This run uses the IHP SG13G2 PDK with a modified .lib file. The gates' delay, capacitance and power values were changed, so the results differ from those of the original IHP SG13G2. The other PDK files (.lef, .gds, wire RC) are unchanged.

$ cat src/rtl/key_event_reg.sv
// Synchronised, debounced key bank that queues press events (optionally release events) in a FWFT FIFO.
// Optional release reporting is enabled by defining KEY_EVENT_RELEASE_EVENTS_EN.
module key_event_reg #(
   parameter int unsigned N_KEYS          = 16,
   parameter int unsigned KEY_W           = 4,
   parameter int unsigned DEBOUNCE_CYCLES = 4,
   parameter int unsigned FIFO_DEPTH      = 4
) (
   input  logic                          clk,
   input  logic                          reset,
   input  logic [N_KEYS-1:0]             pressed,
   output logic [N_KEYS-1:0]             stable,
   output logic                          ev_valid,
   output logic [KEY_W-1:0]              ev_key,
   output logic                          ev_release,
   input  logic                          ev_ready,
   output logic [$clog2(FIFO_DEPTH):0]   ev_count,
   output logic                          overflow
);

   localparam int unsigned CNT_W = (DEBOUNCE_CYCLES > 1) ? $clog2(DEBOUNCE_CYCLES) : 1;
   localparam int unsigned PTR_W = $clog2(FIFO_DEPTH);
   localparam int unsigned CW    = PTR_W + 1;
   localparam logic [CNT_W-1:0] CNT_MAX = CNT_W'(DEBOUNCE_CYCLES - 1);

   logic [N_KEYS-1:0] s1_q, s2_q;
   logic [N_KEYS-1:0] stable_q, stable_d;
   logic [CNT_W-1:0]  cnt_q [N_KEYS];
   logic [CNT_W-1:0]  cnt_d [N_KEYS];
   logic [N_KEYS-1:0] rise;
   logic [N_KEYS-1:0] press_pend_q, press_pend_d, press_grant;
   logic              overflow_q, overflow_d;

   logic [KEY_W-1:0]  mem_key_q [FIFO_DEPTH];
   logic [PTR_W-1:0]  wr_ptr_q, rd_ptr_q;
   logic [CW-1:0]     count_q, count_d;

   logic              pop, push, full, can_push;
   logic              sel_valid, sel_rel;
   logic [KEY_W-1:0]  sel_key;
   logic [N_KEYS-1:0] sel_oh;

`ifdef KEY_EVENT_RELEASE_EVENTS_EN
   logic [N_KEYS-1:0] fall;
   logic [N_KEYS-1:0] rel_pend_q, rel_pend_d, rel_grant;
   logic              mem_rel_q [FIFO_DEPTH];
`endif

   always_comb begin
      stable_d = stable_q;
      for (int i = 0; i < N_KEYS; i++) begin
         cnt_d[i] = '0;
         if (s2_q[i] != stable_q[i]) begin
            if (cnt_q[i] == CNT_MAX) stable_d[i] = ~stable_q[i];
            else                     cnt_d[i] = cnt_q[i] + CNT_W'(1);
         end
      end
      rise = stable_d & ~stable_q;

      pop      = ev_valid && ev_ready;
      full     = (count_q == CW'(FIFO_DEPTH));
      can_push = !full || pop;

      // Descending scan so the lowest index wins; press overrides release at the same index.
      sel_valid = 1'b0;
      sel_rel   = 1'b0;
      sel_key   = '0;
      sel_oh    = '0;
      for (int i = N_KEYS - 1; i >= 0; i--) begin
`ifdef KEY_EVENT_RELEASE_EVENTS_EN
         if (rel_pend_q[i]) begin
            sel_valid = 1'b1;
            sel_rel   = 1'b1;
            sel_key   = KEY_W'(i);
            sel_oh    = '0;
            sel_oh[i] = 1'b1;
         end
`endif
         if (press_pend_q[i]) begin
            sel_valid = 1'b1;
            sel_rel   = 1'b0;
            sel_key   = KEY_W'(i);
            sel_oh    = '0;
            sel_oh[i] = 1'b1;
         end
      end
      push = sel_valid && can_push;

      press_grant  = (push && !sel_rel) ? sel_oh : '0;
      press_pend_d = (press_pend_q & ~press_grant) | rise;
      overflow_d   = overflow_q | (|(press_pend_q & ~press_grant & rise));
`ifdef KEY_EVENT_RELEASE_EVENTS_EN
      fall       = ~stable_d & stable_q;
      rel_grant  = (push && sel_rel) ? sel_oh : '0;
      rel_pend_d = (rel_pend_q & ~rel_grant) | fall;
      overflow_d = overflow_d | (|(rel_pend_q & ~rel_grant & fall));
`endif

      count_d = count_q;
      if (push && !pop)      count_d = count_q + CW'(1);
      else if (!push && pop) count_d = count_q - CW'(1);
   end

   always_ff @(posedge clk or posedge reset) begin
      if (reset) begin
         s1_q         <= '0;
         s2_q         <= '0;
         stable_q     <= '0;
         press_pend_q <= '0;
         overflow_q   <= 1'b0;
         wr_ptr_q     <= '0;
         rd_ptr_q     <= '0;
         count_q      <= '0;
         for (int i = 0; i < N_KEYS; i++) cnt_q[i] <= '0;
         for (int i = 0; i < FIFO_DEPTH; i++) mem_key_q[i] <= '0;
      end else begin
         s1_q         <= pressed;
         s2_q         <= s1_q;
         stable_q     <= stable_d;
         press_pend_q <= press_pend_d;
         overflow_q   <= overflow_d;
         count_q      <= count_d;
         for (int i = 0; i < N_KEYS; i++) cnt_q[i] <= cnt_d[i];
         if (push) begin
            mem_key_q[wr_ptr_q] <= sel_key;
            wr_ptr_q            <= wr_ptr_q + PTR_W'(1);
         end
         if (pop) rd_ptr_q <= rd_ptr_q + PTR_W'(1);
      end
   end

`ifdef KEY_EVENT_RELEASE_EVENTS_EN
   always_ff @(posedge clk or posedge reset) begin
      if (reset) begin
         rel_pend_q <= '0;
         for (int i = 0; i < FIFO_DEPTH; i++) mem_rel_q[i] <= 1'b0;
      end else begin
         rel_pend_q <= rel_pend_d;
         if (push) mem_rel_q[wr_ptr_q] <= sel_rel;
      end
   end

   assign ev_release = mem_rel_q[rd_ptr_q];
`else
   assign ev_release = 1'b0;
`endif

   assign stable   = stable_q;
   assign ev_valid = (count_q != '0);
   assign ev_key   = mem_key_q[rd_ptr_q];
   assign ev_count = count_q;
   assign overflow = overflow_q;

endmodule

$ cat config.mk
export PLATFORM = ihp-sg13g2
export DESIGN_NAME = key_event_reg
export DESIGN_NICKNAME = d
export VERILOG_FILES = /design/src/rtl/key_event_reg.sv
export SDC_FILE = /design/constraint.sdc
export NUM_CORES = 1
export LEC_CHECK = 0
export ABC_AREA = 1
export BUFFER_PORTS_ARGS = -buffer_cell sg13g2_buf_2
export CORE_UTILIZATION = 40
export DETAILED_ROUTE_END_ITERATION = 16
export LIB_FILES = /design/modified/sg13g2_stdcell_typ_1p20V_25C.lib
export MAX_ROUTING_LAYER = Metal4
export PLACE_DENSITY = 0.72
export SYNTH_ARGS = -nofsm -noshare
export SYNTH_HDL_FRONTEND = slang
export SYNTH_SLANG_ARGS = --single-unit
export TNS_END_PERCENT = 10
$ cat constraint.sdc
create_clock -name clk -period 1.6 [get_ports clk]
set_clock_uncertainty 0.05 [all_clocks]
set_input_delay 0.08 -clock clk [delete_from_list [all_inputs] [get_ports clk]]
set_output_delay 0.08 -clock clk [all_outputs]
set_load 0.01 [all_outputs]
$ cat ihp-sg13g2_excerpts/config.mk
# Excerpt of ihp-sg13g2/config.mk
# A value set with ?= is a default, which the design's own settings replace.
export DONT_USE_CELLS += \
sg13g2_lgcp_1 \
sg13g2_sighold \
sg13g2_slgcp_1 \
sg13g2_dfrbp_2
export MIN_ROUTING_LAYER    ?= Metal2
export MAX_ROUTING_LAYER    ?= Metal5
$ cat ihp-sg13g2_excerpts/tech.lef
# Excerpt of ihp-sg13g2/lef/sg13g2_tech.lef
LAYER Metal1
  TYPE ROUTING ;
  DIRECTION HORIZONTAL ;
  PITCH 0.42 ;
  WIDTH 0.16 ;
END Metal1
LAYER Metal2
  TYPE ROUTING ;
  DIRECTION VERTICAL ;
  PITCH 0.48 ;
  WIDTH 0.20 ;
END Metal2
LAYER Metal3
  TYPE ROUTING ;
  DIRECTION HORIZONTAL ;
  PITCH 0.42 ;
  WIDTH 0.20 ;
END Metal3
LAYER Metal4
  TYPE ROUTING ;
  DIRECTION VERTICAL ;
  PITCH 0.48 ;
  WIDTH 0.20 ;
END Metal4
LAYER Metal5
  TYPE ROUTING ;
  DIRECTION HORIZONTAL ;
  PITCH 0.42 ;
  WIDTH 0.20 ;
END Metal5
# Excerpt of ihp-sg13g2/lef/sg13g2_stdcell.lef
SITE CoreSite
  CLASS CORE ;
  SIZE 0.48 BY 3.78 ;
END CoreSite
$ cat ihp-sg13g2_excerpts/setRC.tcl
# Excerpt of ihp-sg13g2/setRC.tcl
# kohm/um and pF/um, for estimates until the routed wires are extracted.
set_layer_rc -layer Metal2 -resistance 2.53519E-03 -capacitance 1.69121E-04
set_layer_rc -layer Metal3 -resistance 1.54329E-03 -capacitance 1.82832E-04
set_layer_rc -layer Metal4 -resistance 6.31424E-04 -capacitance 1.66454E-04
set_layer_rc -layer Metal5 -resistance 6.84051E-04 -capacitance 8.57431E-05
set_wire_rc -signal -resistance 2.07259E-03 -capacitance 1.73072E-04
set_wire_rc -clock -resistance 2.48603E-03 -capacitance 1.44812E-04
$ cat ihp-sg13g2_excerpts/modified/cells.lib
/* modified .lib: these are not the original PDK's values */
/* An excerpt, not the whole library; the values are the modified ones that the flow read. It holds,
   for a selection of cell families, the type with the most total area after synthesis (run 1). Some
   cells of the worst setup path after synthesis (run 1) are included. Some of that path's arcs have
   their delay table, with only the index points near the path's slews and loads. Where several
   tables fit an arc's edges, the slowest sets its delay; tables that set no delay on this path are
   left out. Further tables are examples, with their first few index points only. Other cells,
   attributes and tables are omitted. */
/* /design/modified/sg13g2_stdcell_typ_1p20V_25C.lib (modified) */
library (sg13g2_stdcell_typ_1p20V_25C) {
  delay_model : table_lookup;
  capacitive_load_unit (1,pf);
  leakage_power_unit : "1pW";
  time_unit : "1ns";
  voltage_unit : "1V";
  nom_voltage : 1.2;
  power_lut_template (POWER_7x7ds1) {
    variable_1 : input_transition_time;
    variable_2 : total_output_net_capacitance;
  }
  lu_table_template (TIMING_DELAY_7x7ds1) {
    variable_1 : input_net_transition;
    variable_2 : total_output_net_capacitance;
  }
  power_lut_template (passive_POWER_7x1ds1) {
    variable_1 : input_transition_time;
  }
  cell (sg13g2_a21oi_1) {
    area : 9.072;
    cell_leakage_power : 137.372;
    pin (Y) {
      direction : "output";
      function : "!((A1*A2)+B1)";
      max_capacitance : 0.3;
    }
    pin (A1) {
      direction : "input";
      capacitance : 0.0037674;
    }
    pin (A2) {
      direction : "input";
      capacitance : 0.00381186;
    }
    pin (B1) {
      direction : "input";
      capacitance : 0.00359786;
    }
  }
  cell (sg13g2_a21oi_2) {
    area : 14.5152;
    pin (Y) {
      direction : "output";
      function : "!((A1*A2)+B1)";
      max_capacitance : 0.6;
      timing () {
        related_pin : "B1";
        timing_sense : negative_unate;
        timing_type : combinational;
        when : "(A1 * !A2)";
        cell_rise (TIMING_DELAY_7x7ds1) {
          index_1 ("0.0186, 0.0966");
          index_2 ("0.001, 0.0468, 0.078");
          values ( \
            "0.0225116, 0.0992309, 0.14993", \
            "0.0369904, 0.118963, 0.169793" \
          );
        }
      }
    }
    pin (A1) {
      direction : "input";
      capacitance : 0.0072663;
    }
    pin (A2) {
      direction : "input";
      capacitance : 0.00760035;
    }
    pin (B1) {
      direction : "input";
      capacitance : 0.00705014;
    }
  }
  cell (sg13g2_and2_1) {
    area : 9.072;
    cell_leakage_power : 269.716;
    pin (X) {
      direction : "output";
      function : "(A*B)";
      max_capacitance : 0.3;
    }
    pin (A) {
      direction : "input";
      capacitance : 0.00320363;
    }
    pin (B) {
      direction : "input";
      capacitance : 0.00319551;
    }
  }
  cell (sg13g2_and2_2) {
    area : 10.8864;
    pin (X) {
      direction : "output";
      function : "(A*B)";
      max_capacitance : 0.6;
      timing () {
        related_pin : "B";
        timing_sense : positive_unate;
        timing_type : combinational;
        cell_fall (TIMING_DELAY_7x7ds1) {
          index_1 ("0.0186, 0.0966");
          index_2 ("0.001, 0.0468");
          values ( \
            "0.0536378, 0.100203", \
            "0.0821851, 0.129375" \
          );
        }
      }
    }
    pin (A) {
      direction : "input";
      capacitance : 0.00319869;
    }
    pin (B) {
      direction : "input";
      capacitance : 0.00321706;
    }
  }
  cell (sg13g2_buf_1) {
    area : 7.2576;
    cell_leakage_power : 205.19;
    pin (X) {
      direction : "output";
      function : "A";
      max_capacitance : 0.3;
      timing () {
        related_pin : "A";
        timing_sense : positive_unate;
        timing_type : combinational;
        cell_rise (TIMING_DELAY_7x7ds1) {
          index_1 ("0.0186, 0.0966, 0.174");
          index_2 ("0.001, 0.0234, 0.039");
          values ( \
            "0.0447308, 0.103784, 0.143002", \
            "0.0746769, 0.134305, 0.173588", \
            "0.0934092, 0.153701, 0.192909" \
          );
        }
      }
    }
    pin (A) {
      direction : "input";
      capacitance : 0.00294241;
    }
  }
  cell (sg13g2_dfrbpq_1) {
    area : 48.9888;
    cell_leakage_power : 678.986;
    pin (Q) {
      direction : "output";
      function : "IQ";
      max_capacitance : 0.3;
      timing () {
        related_pin : "CLK";
        timing_sense : non_unate;
        timing_type : rising_edge;
        cell_rise (TIMING_DELAY_7x7ds1) {
          index_1 ("0.0186, 0.0966");
          index_2 ("0.0234, 0.039");
          values ( \
            "0.115209, 0.137733", \
            "0.135045, 0.15763" \
          );
        }
      }
    }
    pin (CLK) {
      direction : "input";
      capacitance : 0.00279738;
      internal_power () {
        rise_power (passive_POWER_7x1ds1) {
          index_1 ("0.0186, 0.0966");
          values ( \
            "0.0113782, 0.0109803" \
          );
        }
      }
    }
    pin (D) {
      direction : "input";
      capacitance : 0.00143382;
    }
    pin (RESET_B) {
      direction : "input";
      capacitance : 0.00513753;
    }
    ff (IQ,IQN) {
      clear : "RESET_B'";
      clocked_on : "CLK";
      next_state : "D";
    }
  }
  cell (sg13g2_inv_1) {
    area : 5.4432;
    cell_leakage_power : 116.556;
    pin (Y) {
      direction : "output";
      function : "!(A)";
      max_capacitance : 0.3;
    }
    pin (A) {
      direction : "input";
      capacitance : 0.0028101;
    }
  }
  cell (sg13g2_inv_2) {
    area : 7.2576;
    pin (Y) {
      direction : "output";
      function : "!(A)";
      max_capacitance : 0.6;
      timing () {
        related_pin : "A";
        timing_sense : negative_unate;
        timing_type : combinational;
        cell_fall (TIMING_DELAY_7x7ds1) {
          index_1 ("0.0186, 0.0966");
          index_2 ("0.001, 0.0468");
          values ( \
            "0.0136692, 0.0566169", \
            "0.0270323, 0.0926267" \
          );
        }
      }
    }
    pin (A) {
      direction : "input";
      capacitance : 0.00556138;
    }
  }
  cell (sg13g2_mux2_1) {
    area : 18.144;
    cell_leakage_power : 480.361;
    pin (X) {
      direction : "output";
      function : "(!S*A0)+(S*A1)";
      max_capacitance : 0.3;
      timing () {
        related_pin : "A0";
        timing_sense : positive_unate;
        timing_type : combinational;
        cell_rise (TIMING_DELAY_7x7ds1) {
          index_1 ("0.0186, 0.0966, 0.174");
          index_2 ("0.001, 0.0234, 0.039");
          values ( \
            "0.049768, 0.0942547, 0.122218", \
            "0.0721395, 0.116836, 0.14486", \
            "0.0873632, 0.132622, 0.160736" \
          );
        }
      }
    }
    pin (A0) {
      direction : "input";
      capacitance : 0.00333666;
    }
    pin (A1) {
      direction : "input";
      capacitance : 0.00346153;
    }
    pin (S) {
      direction : "input";
      capacitance : 0.00606037;
    }
  }
  cell (sg13g2_nand2_1) {
    area : 7.2576;
    cell_leakage_power : 90.1826;
    pin (Y) {
      direction : "output";
      function : "!(A*B)";
      max_capacitance : 0.3;
    }
    pin (A) {
      direction : "input";
      capacitance : 0.00372285;
    }
    pin (B) {
      direction : "input";
      capacitance : 0.00384177;
    }
  }
  cell (sg13g2_nand2b_2) {
    area : 14.5152;
    pin (Y) {
      direction : "output";
      function : "!(!A_N*B)";
      max_capacitance : 0.6;
      timing () {
        related_pin : "B";
        timing_sense : negative_unate;
        timing_type : combinational;
        cell_fall (TIMING_DELAY_7x7ds1) {
          index_1 ("0.0186, 0.0966");
          index_2 ("0.001, 0.0468");
          values ( \
            "0.023647, 0.111023", \
            "0.0417516, 0.146523" \
          );
        }
      }
    }
    pin (A_N) {
      direction : "input";
      capacitance : 0.00283759;
    }
    pin (B) {
      direction : "input";
      capacitance : 0.0072442;
    }
  }
  cell (sg13g2_nor2_1) {
    area : 7.2576;
    cell_leakage_power : 87.0697;
    pin (Y) {
      direction : "output";
      function : "!(A+B)";
      max_capacitance : 0.3;
      internal_power () {
        related_pin : "B";
        rise_power (POWER_7x7ds1) {
          index_1 ("0.0186, 0.0966");
          index_2 ("0.001, 0.0234, 0.039");
          values ( \
            "0.00373583, 0.00443458, 0.00443877", \
            "0.00359632, 0.00401096, 0.00407036" \
          );
        }
      }
    }
    pin (A) {
      direction : "input";
      capacitance : 0.00361841;
    }
    pin (B) {
      direction : "input";
      capacitance : 0.00347368;
    }
  }
  cell (sg13g2_nor2_2) {
    area : 10.8864;
    pin (Y) {
      direction : "output";
      function : "!(A+B)";
      max_capacitance : 0.3;
      timing () {
        related_pin : "A";
        timing_sense : negative_unate;
        timing_type : combinational;
        cell_fall (TIMING_DELAY_7x7ds1) {
          index_1 ("0.0186, 0.0966");
          index_2 ("0.001, 0.0234");
          values ( \
            "0.013714, 0.0294738", \
            "0.0283561, 0.0533403" \
          );
        }
      }
    }
    pin (A) {
      direction : "input";
      capacitance : 0.00690595;
    }
    pin (B) {
      direction : "input";
      capacitance : 0.00666914;
    }
  }
  cell (sg13g2_o21ai_1) {
    area : 9.072;
    cell_leakage_power : 268.477;
    pin (Y) {
      direction : "output";
      function : "!((A1+A2)*B1)";
      max_capacitance : 0.3;
      timing () {
        related_pin : "A2";
        timing_sense : negative_unate;
        timing_type : combinational;
        cell_rise (TIMING_DELAY_7x7ds1) {
          index_1 ("0.0186, 0.0966");
          index_2 ("0.001, 0.0234, 0.039");
          values ( \
            "0.0333358, 0.123327, 0.18453", \
            "0.0501015, 0.143635, 0.205038" \
          );
        }
      }
      internal_power () {
        related_pin : "B1";
        rise_power (POWER_7x7ds1) {
          index_1 ("0.0186, 0.0966, 0.174");
          index_2 ("0.001, 0.0234");
          values ( \
            "0.0019678, 0.00256453", \
            "0.00178959, 0.00229028", \
            "0.00196188, 0.0021222" \
          );
        }
      }
    }
    pin (A1) {
      direction : "input";
      capacitance : 0.00320297;
    }
    pin (A2) {
      direction : "input";
      capacitance : 0.00317357;
    }
    pin (B1) {
      direction : "input";
      capacitance : 0.00304915;
    }
  }
  cell (sg13g2_tielo) {
    area : 7.2576;
    cell_leakage_power : 61.8974;
    pin (L_LO) {
      direction : "output";
      function : "0";
    }
  }
  cell (sg13g2_xnor2_1) {
    area : 14.5152;
    cell_leakage_power : 255.145;
    pin (Y) {
      direction : "output";
      function : "!(A^B)";
      max_capacitance : 0.3;
      timing () {
        related_pin : "A";
        timing_sense : non_unate;
        timing_type : combinational;
        cell_rise (TIMING_DELAY_7x7ds1) {
          index_1 ("0.0186, 0.0966");
          index_2 ("0.001, 0.0234");
          values ( \
            "0.0500444, 0.171502", \
            "0.0753828, 0.201096" \
          );
        }
      }
    }
    pin (A) {
      direction : "input";
      capacitance : 0.00618397;
    }
    pin (B) {
      direction : "input";
      capacitance : 0.00559714;
    }
  }
}
Results with the modified .lib:
==> Word level (Yosys, flattened, before mapping) <==
Index checks and enable logic that the tools add are counted.
{ "classes": {"n_bitwise": 25, "eq_ne": 33, "mux": 121, "order_cmp": 3, "addsub": 20, "n_reduce_logical": 12} }
{ "op_table": {"columns": ["cell", "count"], "rows": [
  ["16-bit two-way mux", 17],
  ["4-bit two-way mux", 19],
  ["2-bit two-way mux", 32],
  ["16-bit AND", 3],
  ["1-bit two-way mux", 48],
  ["2-bit by 1-bit adder with 2-bit output (second input constant)", 18],
  ["2-bit equality test (second input constant)", 16],
  ["16-bit NOT", 2],
  ["16-bit bitwise mux", 1],
  ["1-bit inequality test", 16],
  ["1-bit NOT", 16],
  ["16-bit OR", 1],
  ["16-bit OR reduction", 1],
  ["4-bit binary-select mux with 2-bit select", 1],
  ["4-bit demux with 2-bit select", 1],
  ["3-bit greater-or-equal comparator (second input constant)", 2],
  ["3-bit two-way mux", 2],
  ["2-bit NOT with 3-bit output", 2],
  ["1-bit logical AND", 5],
  ["3-bit by 1-bit adder with 3-bit output (second input constant)", 1],
  ["3-bit equality test (second input constant)", 1],
  ["1-bit zero test", 3],
  ["3-bit by 1-bit < comparator with 1-bit output (second input constant)", 1],
  ["3-bit nonzero test", 1],
  ["other kinds (4)", 4]
]} }
{ "totals": {"register_bits": 120, "out_inout_bits": 26, "input_bits": 19, "elab_cells": 242} }

==> Longest topological paths before layout <==
Gate-level depths: netlist (run 1).
{ "depth": {"depth_word": 23, "depth_mapped": 12, "depth_no_buf": 12} }

==> Worst setup path after synthesis (run 1) <==
No wires, ideal clock.
{ "synth_path": {"kind": "register -> register", "from": "register count_q[0] (netlist: ev_count[0])", "to": "register overflow_q (netlist: overflow)", "t_required_ns": 1.489, "setup_ns": 0.061, "n_path_buf": 0, "arrival_ns": 0.666, "slack_ns": 0.823, "stages_incl_launch_ff": 12, "period_less_slack_ns": 0.777, "cell_sequence": "dfrbpq_1 -> nor2_2 -> and2_2 -> a21oi_2 -> nand2b_2 -> nor2_2 -> inv_2 -> o21ai_1 -> nor2_1 -> nor2_2 -> nor2b_1 -> nand2_1"} }
{ "synth_between": {"elab_chain_cells": 10, "elab_cells_between_ends": 12, "classes_between": "eq/ne (1); mux (1); bitwise (4); reduce/logical (6)"} }
{ "synth_lines": {"columns": ["item", "line_no", "source"], "rows": [
  ["from (decl)", "36", "logic [CW-1:0] count_q, count_d;"],
  ["from (signal assigned)", "122", "count_q <= count_d;"],
  ["3-bit equality test or 3-bit nonzero test (tied branches)", "61, 149", null],
  ["1-bit zero test or 1-bit logical AND (tied branches)", "62, 60", null],
  ["1-bit logical OR (*)", "62", "can_push = !full || pop;"],
  ["1-bit logical AND (*)", "87", "push = sel_valid && can_push;"],
  ["16-bit two-way mux (*)", "89", "press_grant = (push && !sel_rel) ? sel_oh : '0;"],
  ["16-bit NOT (*)", "91", "overflow_d = overflow_q | (|(press_pend_q & ~press_grant & rise));"],
  ["16-bit AND (*) (2 in series)", "91", null],
  ["16-bit OR reduction (*)", "91", null],
  ["1-bit OR (*)", "91", null],
  ["via overflow_d", "32", "logic overflow_q, overflow_d;"],
  ["to (signal assigned)", "121", "overflow_q <= overflow_d;"],
  ["to (decl)", "32", null]
]} }
Mark *: on every way through the listed nets, which the timed path passes. The rest lies on a longest branch.
A chain may end at the register's enable or synchronous reset.

==> Final worst setup path (run 1) <==
{ "layout_path": {"from": "register rd_ptr_q[0]", "to": "output port ev_key[1]"} }
{ "layout_between": {"elab_chain_cells": 4} }
{ "layout_lines": {"columns": ["item", "line_no", "source"], "rows": [
  ["from (decl)", "35", "logic [PTR_W-1:0] wr_ptr_q, rd_ptr_q;"],
  ["from (signal assigned)", "128", "if (pop) rd_ptr_q <= rd_ptr_q + PTR_W'(1);"],
  ["2-bit NOT with 3-bit output (implied by the code)", "150", "assign ev_key = mem_key_q[rd_ptr_q];"],
  ["4-bit binary-select mux with 2-bit select", "150", null],
  ["4-bit two-way mux (implied by the code) (2 in series)", "150", null],
  ["to (decl)", "14", "output logic [KEY_W-1:0] ev_key,"]
]} }
No other way between the ends. The select of a mux whose other input is x is not followed.

==> Cells and area after synthesis (run 1), for the excerpt's cell types <==
{ "synth_cell_usage": {"columns": ["lib_cell", "count", "area_um2"], "rows": [
  ["dfrbpq_1", 120, 5878.7],
  ["nor2_1", 69, 500.8],
  ["o21ai_1", 42, 381.0],
  ["xnor2_1", 21, 304.8],
  ["nand2_1", 41, 297.6],
  ["inv_1", 51, 277.6],
  ["a21oi_1", 27, 244.9],
  ["and2_1", 15, 136.1],
  ["nor2_2", 9, 98.0],
  ["mux2_1", 4, 72.6],
  ["a21oi_2", 1, 14.5],
  ["buf_1", 2, 14.5],
  ["nand2b_2", 1, 14.5],
  ["and2_2", 1, 10.9],
  ["inv_2", 1, 7.3],
  ["tielo", 1, 7.3],
  ["other types (10)", 70, 694.7],
  ["all cells", 476, 8955.7]
]} }

==> Slew, load and delay along the worst setup path after synthesis (run 1) <==
No wires, ideal clock.
{ "synth_launch": {"kind": "register -> register", "launch_clock_arrival_ns": 0.0000} }
{ "synth_arcs": {"columns": ["lib_cell", "pins", "edges", "in_slew_ns", "load_pF", "cell_delay_ns", "t_out_ns"], "rows": [
  ["dfrbpq_1", "CLK->Q", "rise->rise", 0.0000, 0.0322, 0.1231, 0.1231],
  ["nor2_2", "A->Y", "rise->fall", 0.0718, 0.0106, 0.0332, 0.1563],
  ["and2_2", "B->X", "fall->fall", 0.0219, 0.0275, 0.0818, 0.2381],
  ["a21oi_2", "B1->Y", "fall->rise", 0.0407, 0.0298, 0.0758, 0.3138],
  ["nand2b_2", "B->Y", "rise->fall", 0.0835, 0.0196, 0.0802, 0.3940],
  ["nor2_2", "B->Y", "fall->rise", 0.0680, 0.0163, 0.0560, 0.4500],
  ["inv_2", "A->Y", "rise->fall", 0.0526, 0.0064, 0.0257, 0.4758],
  ["o21ai_1", "A2->Y", "fall->rise", 0.0173, 0.0073, 0.0585, 0.5343],
  ["nor2_1", "B->Y", "rise->fall", 0.0615, 0.0065, 0.0288, 0.5631],
  ["nor2_2", "B->Y", "fall->rise", 0.0206, 0.0027, 0.0214, 0.5845],
  ["nor2b_1", "B_N->Y", "rise->rise", 0.0173, 0.0038, 0.0508, 0.6353],
  ["nand2_1", "A->Y", "rise->fall", 0.0296, 0.0014, 0.0303, 0.6656]
]} }
{ "synth_capture": {"arrival_ns": 0.6656, "t_required_ns": 1.4885, "slack_ns": 0.8229} }

Results with the modified .lib:
==> results of run 1 <==
-- worst max-delay path, cell delays in order (launching register included) --
cell and delay [ns]:
dfrbpq_1 0.12, inv_1 0.05, buf_1 0.16, nand2_1 0.07, a22oi_1 0.07, buf_2 0.08
-- cell type report --
class	count	share of cell area, %
Multi-Input combinational cell	299	24.1
Sequential cell	120	51.7
Clock buffer	57	13.7
Inverter	54	2.78
Timing Repair Buffer	86	7.66
Tie cell	1	0.0638
-- cell families (layout without fill, tap and decap cells) --
group	after synthesis	after routing	synth area share (%)
buf+inv	56	197	3.67
other cells	1	1	0.0810
simple gates	197	197	18.4
compound gates	77	77	8.02
xor+xnor	21	21	3.40
flops	120	120	65.6
mux	4	4	0.810
-- sequential cells by signal (all words and copies together), names as in the netlist --
| name | count |
|---|---|
| cnt_q | 32 |
| mem_key_q | 16 |
| press_pend_q | 16 |
| s1_q | 16 |
| s2_q | 16 |
| stable | 16 |
| ev_count | 3 |
| rd_ptr_q | 2 |
| wr_ptr_q | 2 |
| overflow | 1 |
-- routing by layer --
metal / vias to the layer above / wire (um) / share of wire, %
Metal3: 30 / 5590 / 40
Metal1: 1938 / - / -
Metal4: 0 / 206 / 1.5
Metal2: 1571 / 8050 / 58
Metal5: - / 0 / 0
-- per-stage QoR --
step	worst slack [ns]	cells	total power, uW	util [%]
2_1_floorplan	0.601	476	9020	-
3_3_place_gp	0.747	542	9880	43.3
3_5_place_dp	0.717	542	10100	43.3
4_1_cts	0.539	617	15500	51.7
5_1_grt	0.475	617	16200	51.7
6_report	0.562	617	15400	51.7
-- Yosys cell counts --
cell type,n,area share (%)
nor2b_1,4,0.41
tielo,1,0.081
nand3_1,17,1.7
buf_1,2,0.16
inv_2,1,0.081
nand2b_2,1,0.16
nor3_2,4,0.73
nor2_1,69,5.6
dfrbpq_1,120,66
inv_1,51,3.1
o21ai_1,42,4.3
nor2_2,9,1.1
mux2_1,4,0.81
inv_8,1,0.20
nand2_2,3,0.36
a21o_1,1,0.14
and2_1,15,1.5
inv_4,1,0.12
a21oi_2,1,0.16
a21oi_1,27,2.7
nand2b_1,1,0.10
and2_2,1,0.12
a22oi_1,6,0.73
nor3_1,32,3.2
nand2_1,41,3.3
xnor2_1,21,3.4
-- where the power goes --
part	internal (uW)	switching, uW
sequential	5620	489
combinational	1850	2110
clock	4050	1290
total	11500	3890
-- worst max path at each step --
stage	cells after the start	endpoint	slack, ns
after floorplan	1	cnt_q[0]$_DFF_PP0_	0.60
after global placement	12	overflow$_DFF_PP0_	0.75
after detailed placement	11	overflow$_DFF_PP0_	0.72
after CTS	5	ev_key[1]	0.54
after global routing	5	ev_key[0]	0.48
final	5	ev_key[1]	0.56
-- timing repair --
action / 4_1_cts / 5_1_grt
gates resized for setup: 0 / 0
hold endpoints to repair: 38 / 0
hold buffers: 18 / 0
==> out/results.ini, run 1 <==
[floorplan]
initial_utilization_pct=40.7
n_tap_cell=0
rows=39
die_w_um=185
die_h_um=185
io_pins=45
fp.dieArea_sq_um=34100
core_sq_um=22000

[route]
drc=0
ant_nets=0
routed_via_density=5.74
drt_iter0_drc=166
routed_wl_um=13800
dr.pass1.iters=4
route.vias.total=3539
wl_per_cell_um=22.4

[final_layout]
diodes=0
ff_latch_area_sq_um=5880
syn2layout_area_growth_pct=27.0
multiInputGateArea_sq_um=2740
layout_common_cells=dfrbpq_1 (120), nor2_1 (69), inv_1 (50), buf_2 (46), o21ai_1 (42)
drive_above_1_share_pct=19.1
nets=630
nFillCells=1183
layout_commonest_cell=dfrbpq_1
finalInstanceArea_sq_um=11400

[min_path]
holdPathStages=0
whs_endpoint=s2_q[12]$_DFF_PP0_
hp-class=reg2reg
hp-start=s1_q[12]$_DFF_PP0_

[clock_tree]
cts_made_buffers=49
clkLatencyLatePin_ns=0.37
path_clk_slew_ns=0.02
cts_setup_buffers=0
cts_tree=done
htreeDepth=5
clock-root-buffer=buf_8
clk_path_buf_depth=3
clock_sinks=120

[setup_path]
worstPathMaxFanout=7
r2r_end=overflow$_DFF_PP0_
worstSetupEndpointType=output pin
cp-startpoint=rd_ptr_q[0]$_DFFE_PP0P_
r2r_cells=11
cp.arrival_ns=0.91
path_class=reg2out
r2r-start=ev_count[0]$_DFFE_PP0P_
worstPathRequired_ns=1.47
r2r_setup_slack_ns=0.70
startpoint_type=flip-flop

[timing]
drv_fanout=1
final_hold_viol_count=0
setup_viol=0
hold-worst-slack_ns=0.0470
tightest_slew_ns=0.213
finalSetupTns_ns=0
slew_violations=0
rsz0062_at_grt=no
post-route-period-util_pct=64.8
max_clock_freq_ghz=0.964
fin_crit_ns=1.04
slew_headroom_pct=91.5

[power]
p_leak_uw=0.888
cellPowerDensity_nw_per_um2=1350
peakVddDrop_uv=11700

[grt]
grt_pass1_vias=3870
gr-max-usage-layer=Metal2
grt.overflow.total=0
grt_use_total_pct=8.22
use_metal2_pct=15.3
antenna_found_initial=0
grt_max_degree=17
globalRoutemetal3Util_pct=8.97
metal4_usage_pct=0.132
grt_pass1_wl_um=23400

[placed_design]
post_dp_cell_area_sq_um=9520
gp_congestion=0.582
dp_hpwl_um=10200
portBuffers=43

[yosys]
ys_ff_latch=120
synth.cell_area_sq_um=8960
yosysUniqueCellTypes=26
yosysSeqAreaShare_pct=65.6
syn_nets=495
ys.warnings.count=1
syn_inst=476
avgSynthCellArea_sq_um=18.8

[status]
status=complete, but fails checks
failed_checks=fanout limit

[run]
maxCapViolations=0

Note: power is estimated with default switching activity, not from simulation.
==> run 2: changes to the inputs <==
--- a/config.mk
+++ b/config.mk
@@ -5,7 +5,7 @@
 export SDC_FILE = /design/constraint.sdc
 export NUM_CORES = 1
 export LEC_CHECK = 0
-export ABC_AREA = 1
+export ABC_AREA = 0
 export BUFFER_PORTS_ARGS = -buffer_cell sg13g2_buf_2
 export CORE_UTILIZATION = 40
 export DETAILED_ROUTE_END_ITERATION = 16
==> constraint.sdc (replaced) <==
create_clock -name clk -period 0.9 [get_ports clk]
set_clock_uncertainty 0.05 [all_clocks]
set_input_delay 0.045 -clock clk [delete_from_list [all_inputs] [get_ports clk]]
set_output_delay 0.045 -clock clk [all_outputs]
set_load 0.01 [all_outputs]
Results with the modified .lib:
==> run 2 against run 1 <==
  * Critical path depth grew 2
  * The run still ends with fanout limit unresolved
  * Wire length increased by 3.8%
  * Combinational power increased by 47%
  * Cell count fell by 5.5%
  * Cell area is 3.1% higher
  * Critical path type is now reg2reg
  * First-iteration DRC count up 16%
==> out/results.ini, run 2 <==
[status]
status=complete, but fails checks
failed_checks=fanout limit

[clock_tree]
cts_made_buffers=49  ; unchanged
cts_tree=done
clock-root-buffer=buf_8
clock_sinks=120  ; unchanged
clkLatencyLatePin_ns=0.36  ; about the same
clk_path_buf_depth=3  ; unchanged
htreeDepth=5  ; unchanged
path_clk_slew_ns=0.02  ; about the same

[grt]
grt_pass1_vias=3718  ; -3.9%
grt_max_degree=17  ; unchanged
antenna_found_initial=0  ; unchanged
grt_use_total_pct=8.12  ; -0.10 points
grt.overflow.total=0  ; unchanged
grt_pass1_wl_um=23400  ; about the same

[floorplan]
io_pins=45  ; unchanged
die_h_um=186  ; +0.69%
core_sq_um=22100  ; +0.64%
rows=39  ; unchanged
n_tap_cell=0  ; unchanged
fp.dieArea_sq_um=34600  ; +1.4%
initial_utilization_pct=41.1  ; +0.43 points
die_w_um=186  ; +0.69%

[final_layout]
syn2layout_area_growth_pct=28.7
regMostFlops=cnt_q
diodes=0  ; unchanged
largest_reg_flops=32  ; unchanged
layout_commonest_cell=dfrbpq_1
layout_common_cells=dfrbpq_1 (119), buf_2 (53), buf_1 (43), nand2_1 (42), nor2_1 (41)
finalCoreUtilization_pct=52.9  ; +1.3 points
finalInstanceArea_sq_um=11700  ; +3.1%
drive_above_1_share_pct=19.7  ; +0.60 points
nets=596  ; -5.4%

[timing]
tightest_slew_ns=0.239  ; +0.0267 ns
slew_headroom_pct=90.4  ; -1.1 points
drv_fanout=1  ; unchanged
post-route-period-util_pct=99.3
fin_crit_ns=0.894
setup_viol=0  ; unchanged
slew_violations=0  ; unchanged
rsz0062_at_grt=yes
max_clock_freq_ghz=1.12
final_hold_viol_count=0  ; unchanged
finalSetupTns_ns=0  ; unchanged

[setup_path]
worstPathRequired_ns=1.15  ; -0.32 ns
worstSetupEndpointType=flip-flop
startpoint_type=flip-flop
r2r_setup_slack_ns=0.006  ; -0.69 ns
path_class=reg2reg
worstPathMaxFanout=5  ; -2
cp.arrival_ns=1.14  ; +0.23 ns

[route]
dr_wl_metal3_um=5620  ; +0.59%
wl_per_cell_um=24.7  ; +9.9%
ant_nets=0  ; unchanged
dr.pass1.iters=4  ; unchanged
wl_metal4_um=294  ; +43%
route.vias.total=3485  ; -1.5%
routed_wl_um=14400  ; +3.8%
drt_iter0_drc=193  ; +16%
wirelength_metal2_um=8460  ; +5.1%
routed_via_density=5.98  ; +4.2%
drc=0  ; unchanged

[yosys]
yosysMostFrequentCell=dfrbpq_1
syn_nets=440  ; -11%
avgSynthCellArea_sq_um=21.6  ; +15%
ys_ff_latch=120  ; unchanged
synth.cell_area_sq_um=9110  ; +1.7%
yosysSeqAreaShare_pct=64.5  ; -1.1 points
synth_top_cell_area_share_pct=64.5  ; -1.1 points
synth_ff_type=dfrbpq_1
ys.warnings.count=1  ; unchanged
synth_area_leaders=dfrbpq_1 (65%), xnor2_1 (6.1%), mux2_1 (5.4%), nand2_1 (3.3%), nor2_1 (3.3%)
yosys.area.top_type=dfrbpq_1
synth_commonest_cells=dfrbpq_1 (120), nand2_1 (42), nor2_1 (41), xnor2_1 (38), o21ai_1 (29)
syn_inst=421  ; -12%
yosysUniqueCellTypes=33  ; +27%

[power]
p_leak_uw=0.888  ; about the same
peakVddDrop_uv=32200  ; +180%
cellPowerDensity_nw_per_um2=2210  ; +63%
total_power_uw=25900  ; +68%

[run]
maxCapViolations=0  ; unchanged

[placed_design]
gp_congestion=0.579  ; -0.53%
portBuffers=43  ; unchanged
dp_hpwl_um=10300  ; +0.54%
post_dp_cell_area_sq_um=9810  ; +3.0%

[min_path]
hp-class=in2reg

## run 2: area by class of cell
| class | instances | area, sq um |
|---|---|---|
| fillers | 1157 | 10400 |
| flip-flops and latches | 120 | 5880 |
| multi-input cells | 274 | 3070 |
| clock buffers | 57 | 1560 |
| repair buffers | 109 | 1080 |
| inverters | 22 | 125 |
| tie cells | 1 | 7.26 |
## run 2: cell families (layout without fill, tap and decap cells)
group	Yosys count	count (layout)	share of synthesized area [%]
and+or+nand+nor	153	153	14.6
other	1	1	0.0797
DFF	120	120	64.5
muxes	32	32	7.27
xor gates and xnor gates	38	38	6.06
AOI/OAI and AO/OA	51	51	5.58
buffers and inverters	26	188	1.89
## run 2: routing by layer
| metal | global-route usage, % | vias to the layer above | share of wire (%) |
|---|---|---|---|
| Metal1 | - | 1858 | - |
| Metal2 | 15.7 | 1563 | 59 |
| Metal3 | 8.52 | 64 | 39 |
| Metal4 | 0 | 0 | 2.0 |
| Metal5 | - | - | 0 |
## run 2: final timing paths
check                                     startpoint            endpoint  depth (start not counted)
hold reg to reg                    s1_q[2]$_DFF_PP0_   s2_q[2]$_DFF_PP0_                          0
setup reg to reg           press_pend_q[7]$_DFF_PP0_  overflow$_DFF_PP0_                          7
hold / removal                           pressed[10]  s1_q[10]$_DFF_PP0_                          2
max in group asynchronous                      reset   s2_q[0]$_DFF_PP0_                          5
min in group asynchronous                      reset  s1_q[11]$_DFF_PP0_                          3
setup / recovery           press_pend_q[7]$_DFF_PP0_  overflow$_DFF_PP0_                          7
## run 2: critical path: stages, from the launching register on
cell and delay [ns]:
dfrbpq_1 0.11, nor4_2 0.09, buf_2 0.12, nand2_1 0.07, or3_1 0.12, nand2_1 0.05
nand4_1 0.09, or4_1 0.14
## run 2: stage by stage
stage / hold WS (ns) / instances / setup WS [ns]
2_1_floorplan: 0.0118 / 421 / 0.0193
3_3_place_gp: 0.0446 / 504 / 0.0140
3_5_place_dp: 0.0445 / 504 / -0.00313
4_1_cts: 0.0121 / 579 / 0.000839
5_1_grt: 0.00231 / 583 / -0.0273
6_report: 0.0336 / 583 / 0.00603
## run 2: what timing repair did
item / 4_1_cts / 5_1_grt
setup buffers: 0 / 4
endpoints found under the hold margin: 53 / 1
pin swaps: 0 / 1
setup endpoints to repair: 5 / 18
gates resized for setup: 2 / 5
hold buffers: 18 / 1
gates cloned: 0 / 0
## run 2: power breakdown
group | total, uW | switching, uW | internal (uW)
logic | 5810 | 2120 | 3690
clock network | 9510 | 2310 | 7200
registers | 10600 | 952 | 9680
total | 25900 | 5390 | 20600
==> run 3: changes to the inputs <==
--- a/config.mk
+++ b/config.mk
@@ -12,6 +12,7 @@
 export LIB_FILES = /design/modified/sg13g2_stdcell_typ_1p20V_25C.lib
 export MAX_ROUTING_LAYER = Metal4
 export PLACE_DENSITY = 0.72
+export SETUP_SLACK_MARGIN = 0.4
 export SYNTH_ARGS = -nofsm -noshare
 export SYNTH_HDL_FRONTEND = slang
 export SYNTH_SLANG_ARGS = --single-unit
Results with the modified .lib:
==> run 3 against run 2 <==
  * The run ends with hold timing, fanout limit unresolved
  * Sequential power about the same
  * Global-route usage increased by 0.22 points
  * Total power increased by 1.3%
  * Die area unchanged
  * Core utilization increased by 0.93 points
  * Combinational power increased by 5.3%
  * Setup slack improved by 0.035 ns
  * Critical endpoint unchanged
==> out/results.ini, run 3 (synthesized netlist as in run 2, its figures left out) <==
[placed_design]
dp_hpwl_um=10200  ; -1.3%
gp_congestion=0.573  ; -1.0%
portBuffers=43  ; unchanged
post_dp_cell_area_sq_um=9840  ; +0.31%
dp_cells=502  ; -0.40%

[floorplan]
rows=39  ; unchanged
die_h_um=186  ; unchanged
die_w_um=186  ; unchanged
io_pins=45  ; unchanged
fp.dieArea_sq_um=34600  ; unchanged
n_tap_cell=0  ; unchanged
initial_utilization_pct=41.1  ; unchanged
core_sq_um=22100  ; unchanged

[grt]
grt.overflow.total=0  ; unchanged
grt_use_total_pct=8.34  ; +0.22 points
antenna_found_initial=0  ; unchanged
grt_max_degree=17  ; unchanged
grt_pass1_vias=3672  ; -1.2%
grt_pass1_wl_um=23600  ; +0.71%

[power]
internal_power_uw=20800  ; +1.2%
p_leak_uw=0.884  ; -0.41%
peakVddDrop_uv=43600  ; +35%
p_sw_share_pct=20.8  ; +0.081 points
clkPwrFrac_pct=36.2  ; -0.4 points
seqPwrFrac_pct=40.6  ; -0.4 points
cellPowerDensity_nw_per_um2=2200  ; -0.47%
p_sw_uw=5480  ; +1.7%
power_frac_comb_pct=23.3  ; +0.9 points

[clock_tree]
cts_tree=done
holdBufCountCts=17  ; -1
htreeDepth=5  ; unchanged
path_clk_slew_ns=0.02  ; about the same
cts_made_buffers=49  ; unchanged
clk_path_buf_depth=3  ; unchanged
clock_sinks=120  ; unchanged
clock-root-buffer=buf_8
clkLatencyLatePin_ns=0.36  ; about the same

[timing]
final_hold_viol_count=12  ; +12
post-route-period-util_pct=95.4  ; -3.9 points
fin_crit_ns=0.859  ; -0.0351 ns
tightest_slew_ns=0.328  ; +0.0886 ns
slew_violations=0  ; unchanged
setup_viol=0  ; unchanged
drv_fanout=1  ; unchanged
max_clock_freq_ghz=1.16  ; +4.1%
slew_headroom_pct=86.9  ; -3.5 points
rsz0062_at_grt=yes
hold-worst-slack_ns=-0.0916  ; -0.125 ns

[route]
route.vias.total=3538  ; +1.5%
routed_via_density=5.90  ; -1.4%
dr.pass1.iters=4  ; unchanged
drc=0  ; unchanged
wl_per_cell_um=24.3  ; -1.3%
routed_wl_um=14600  ; +1.6%
ant_nets=0  ; unchanged
drt_iter0_drc=200  ; +3.6%

[final_layout]
layout_common_cells=dfrbpq_1 (112), buf_1 (57), buf_2 (56), nor2_1 (40)
ff_latch_area_sq_um=5890  ; +0.22%
nFillCells=1140  ; -1.5%
diodes=0  ; unchanged
layout_commonest_cell=dfrbpq_1
multiInputGateArea_sq_um=3110  ; +1.4%
drive_above_1_share_pct=23.0  ; +3.3 points
regMostFlops=cnt_q
finalInstanceArea_sq_um=11900  ; +1.8%
syn2layout_area_growth_pct=31.0
nets=613  ; +2.9%
largest_reg_flops=32  ; unchanged
final_cells=600  ; +2.9%

[run]
maxCapViolations=0  ; unchanged

[status]
status=complete, but fails checks
failed_checks=hold timing, fanout limit

[setup_path]
worstSetupEndpointType=flip-flop
r2r_setup_slack_ns=0.04  ; +0.04 ns
cp.arrival_ns=1.11  ; -0.03 ns
startpoint_type=flip-flop
worstPathMaxFanout=4  ; -1
worstPathRequired_ns=1.15  ; about the same
path_class=reg2reg

[min_path]
hp-class=in2reg

==> run 3: cell types whose count changed in the layout (fill, tap and decap cells not counted), moves of 2 or more <==
| cell | change |
|---|---|
| buf_1 | +14 |
| dfrbpq_1 | -7 |
| dfrbpq_2 | +7 |
| nand2_1 | -4 |
| nand2_2 | +4 |
| buf_2 | +3 |
| buf_8 | +2 |
| dlygate4sd3_1 | -2 |
==> run 3: layer usage <==
layer / track usage, % / vias to the layer above / wire (um) / share of wire [%]
Metal4: 0 / 0 / 293 / 2.0
Metal5: - / - / 0 / 0
Metal3: 8.44 / 59 / 5700 / 39
Metal1: - / 1893 / - / -
Metal2: 16.5 / 1586 / 8610 / 59
==> run 3: cell type report <==
| cell class | instances | share of cell area (%) |
|---|---|---|
| flip-flops and latches | 120 | 49.4 |
| multi-input cells | 274 | 26.1 |
| clock buffers | 57 | 13.1 |
| repair buffers | 126 | 10.3 |
| inverters | 22 | 1.13 |
| tie cells | 1 | 0.0608 |
==> run 3: repair_timing <==
| item | in CTS | in global routing |
|---|---|---|
| gates cloned | 0 | 0 |
| endpoints found under the hold margin | 67 | 11 |
| endpoints found under the setup margin | 65 | 182 |
| pin swaps | 13 | 11 |
| resized for setup | 15 | 9 |
| setup buffers | 18 | 6 |
==> run 3: metrics by stage <==
step | hold slack [ns] | TNS [ns] | utilization [%] | total power, uW | worst slack (ns)
2_1_floorplan | 0.0118 | 0 | - | 14900 | 0.0473
3_3_place_gp | 0.0444 | 0 | 44.4 | 16100 | 0.00777
3_5_place_dp | 0.0445 | -0.0324 | 44.4 | 16300 | -0.0249
4_1_cts | -0.110 | 0 | 53.5 | 26300 | 0.0503
5_1_grt | -0.0883 | 0 | 53.9 | 27300 | 0.000567
6_report | -0.0916 | 0 | 53.9 | 26300 | 0.0411
==> run 3: worst max-delay path, cell delays in order (launching register included) <==
cell and delay (ns):
dfrbpq_2 0.10, or4_1 0.15, a21o_2 0.09, buf_4 0.07, or2_1 0.07, nand3_1 0.05
nand4_1 0.10, or4_1 0.13
==> run 3: final timing paths <==
| check | from | cells past startpoint | endpoint |
|---|---|---|---|
| max in group asynchronous | reset | 5 | cnt_q[26]$_DFF_PP0_ |
| hold reg to reg | s1_q[11]$_DFF_PP0_ | 0 | s2_q[11]$_DFF_PP0_ |
| setup reg to reg | press_pend_q[1]$_DFF_PP0_ | 7 | overflow$_DFF_PP0_ |
| hold / removal | ev_ready | 5 | press_pend_q[2]$_DFF_PP0_ |
| setup / recovery | press_pend_q[1]$_DFF_PP0_ | 7 | overflow$_DFF_PP0_ |
| min in group asynchronous | reset | 3 | s1_q[10]$_DFF_PP0_ |
==> run 3: power groups by stage <==
stage          clock (uW)  sequential [uW]  combinational (uW)
2_1_floorplan           0            10600                4340
3_3_place_gp            0            10600                5490
3_5_place_dp            0            10700                5610
4_1_cts              9590            10700                6030
5_1_grt              9870            10800                6610
6_report             9500            10700                6120
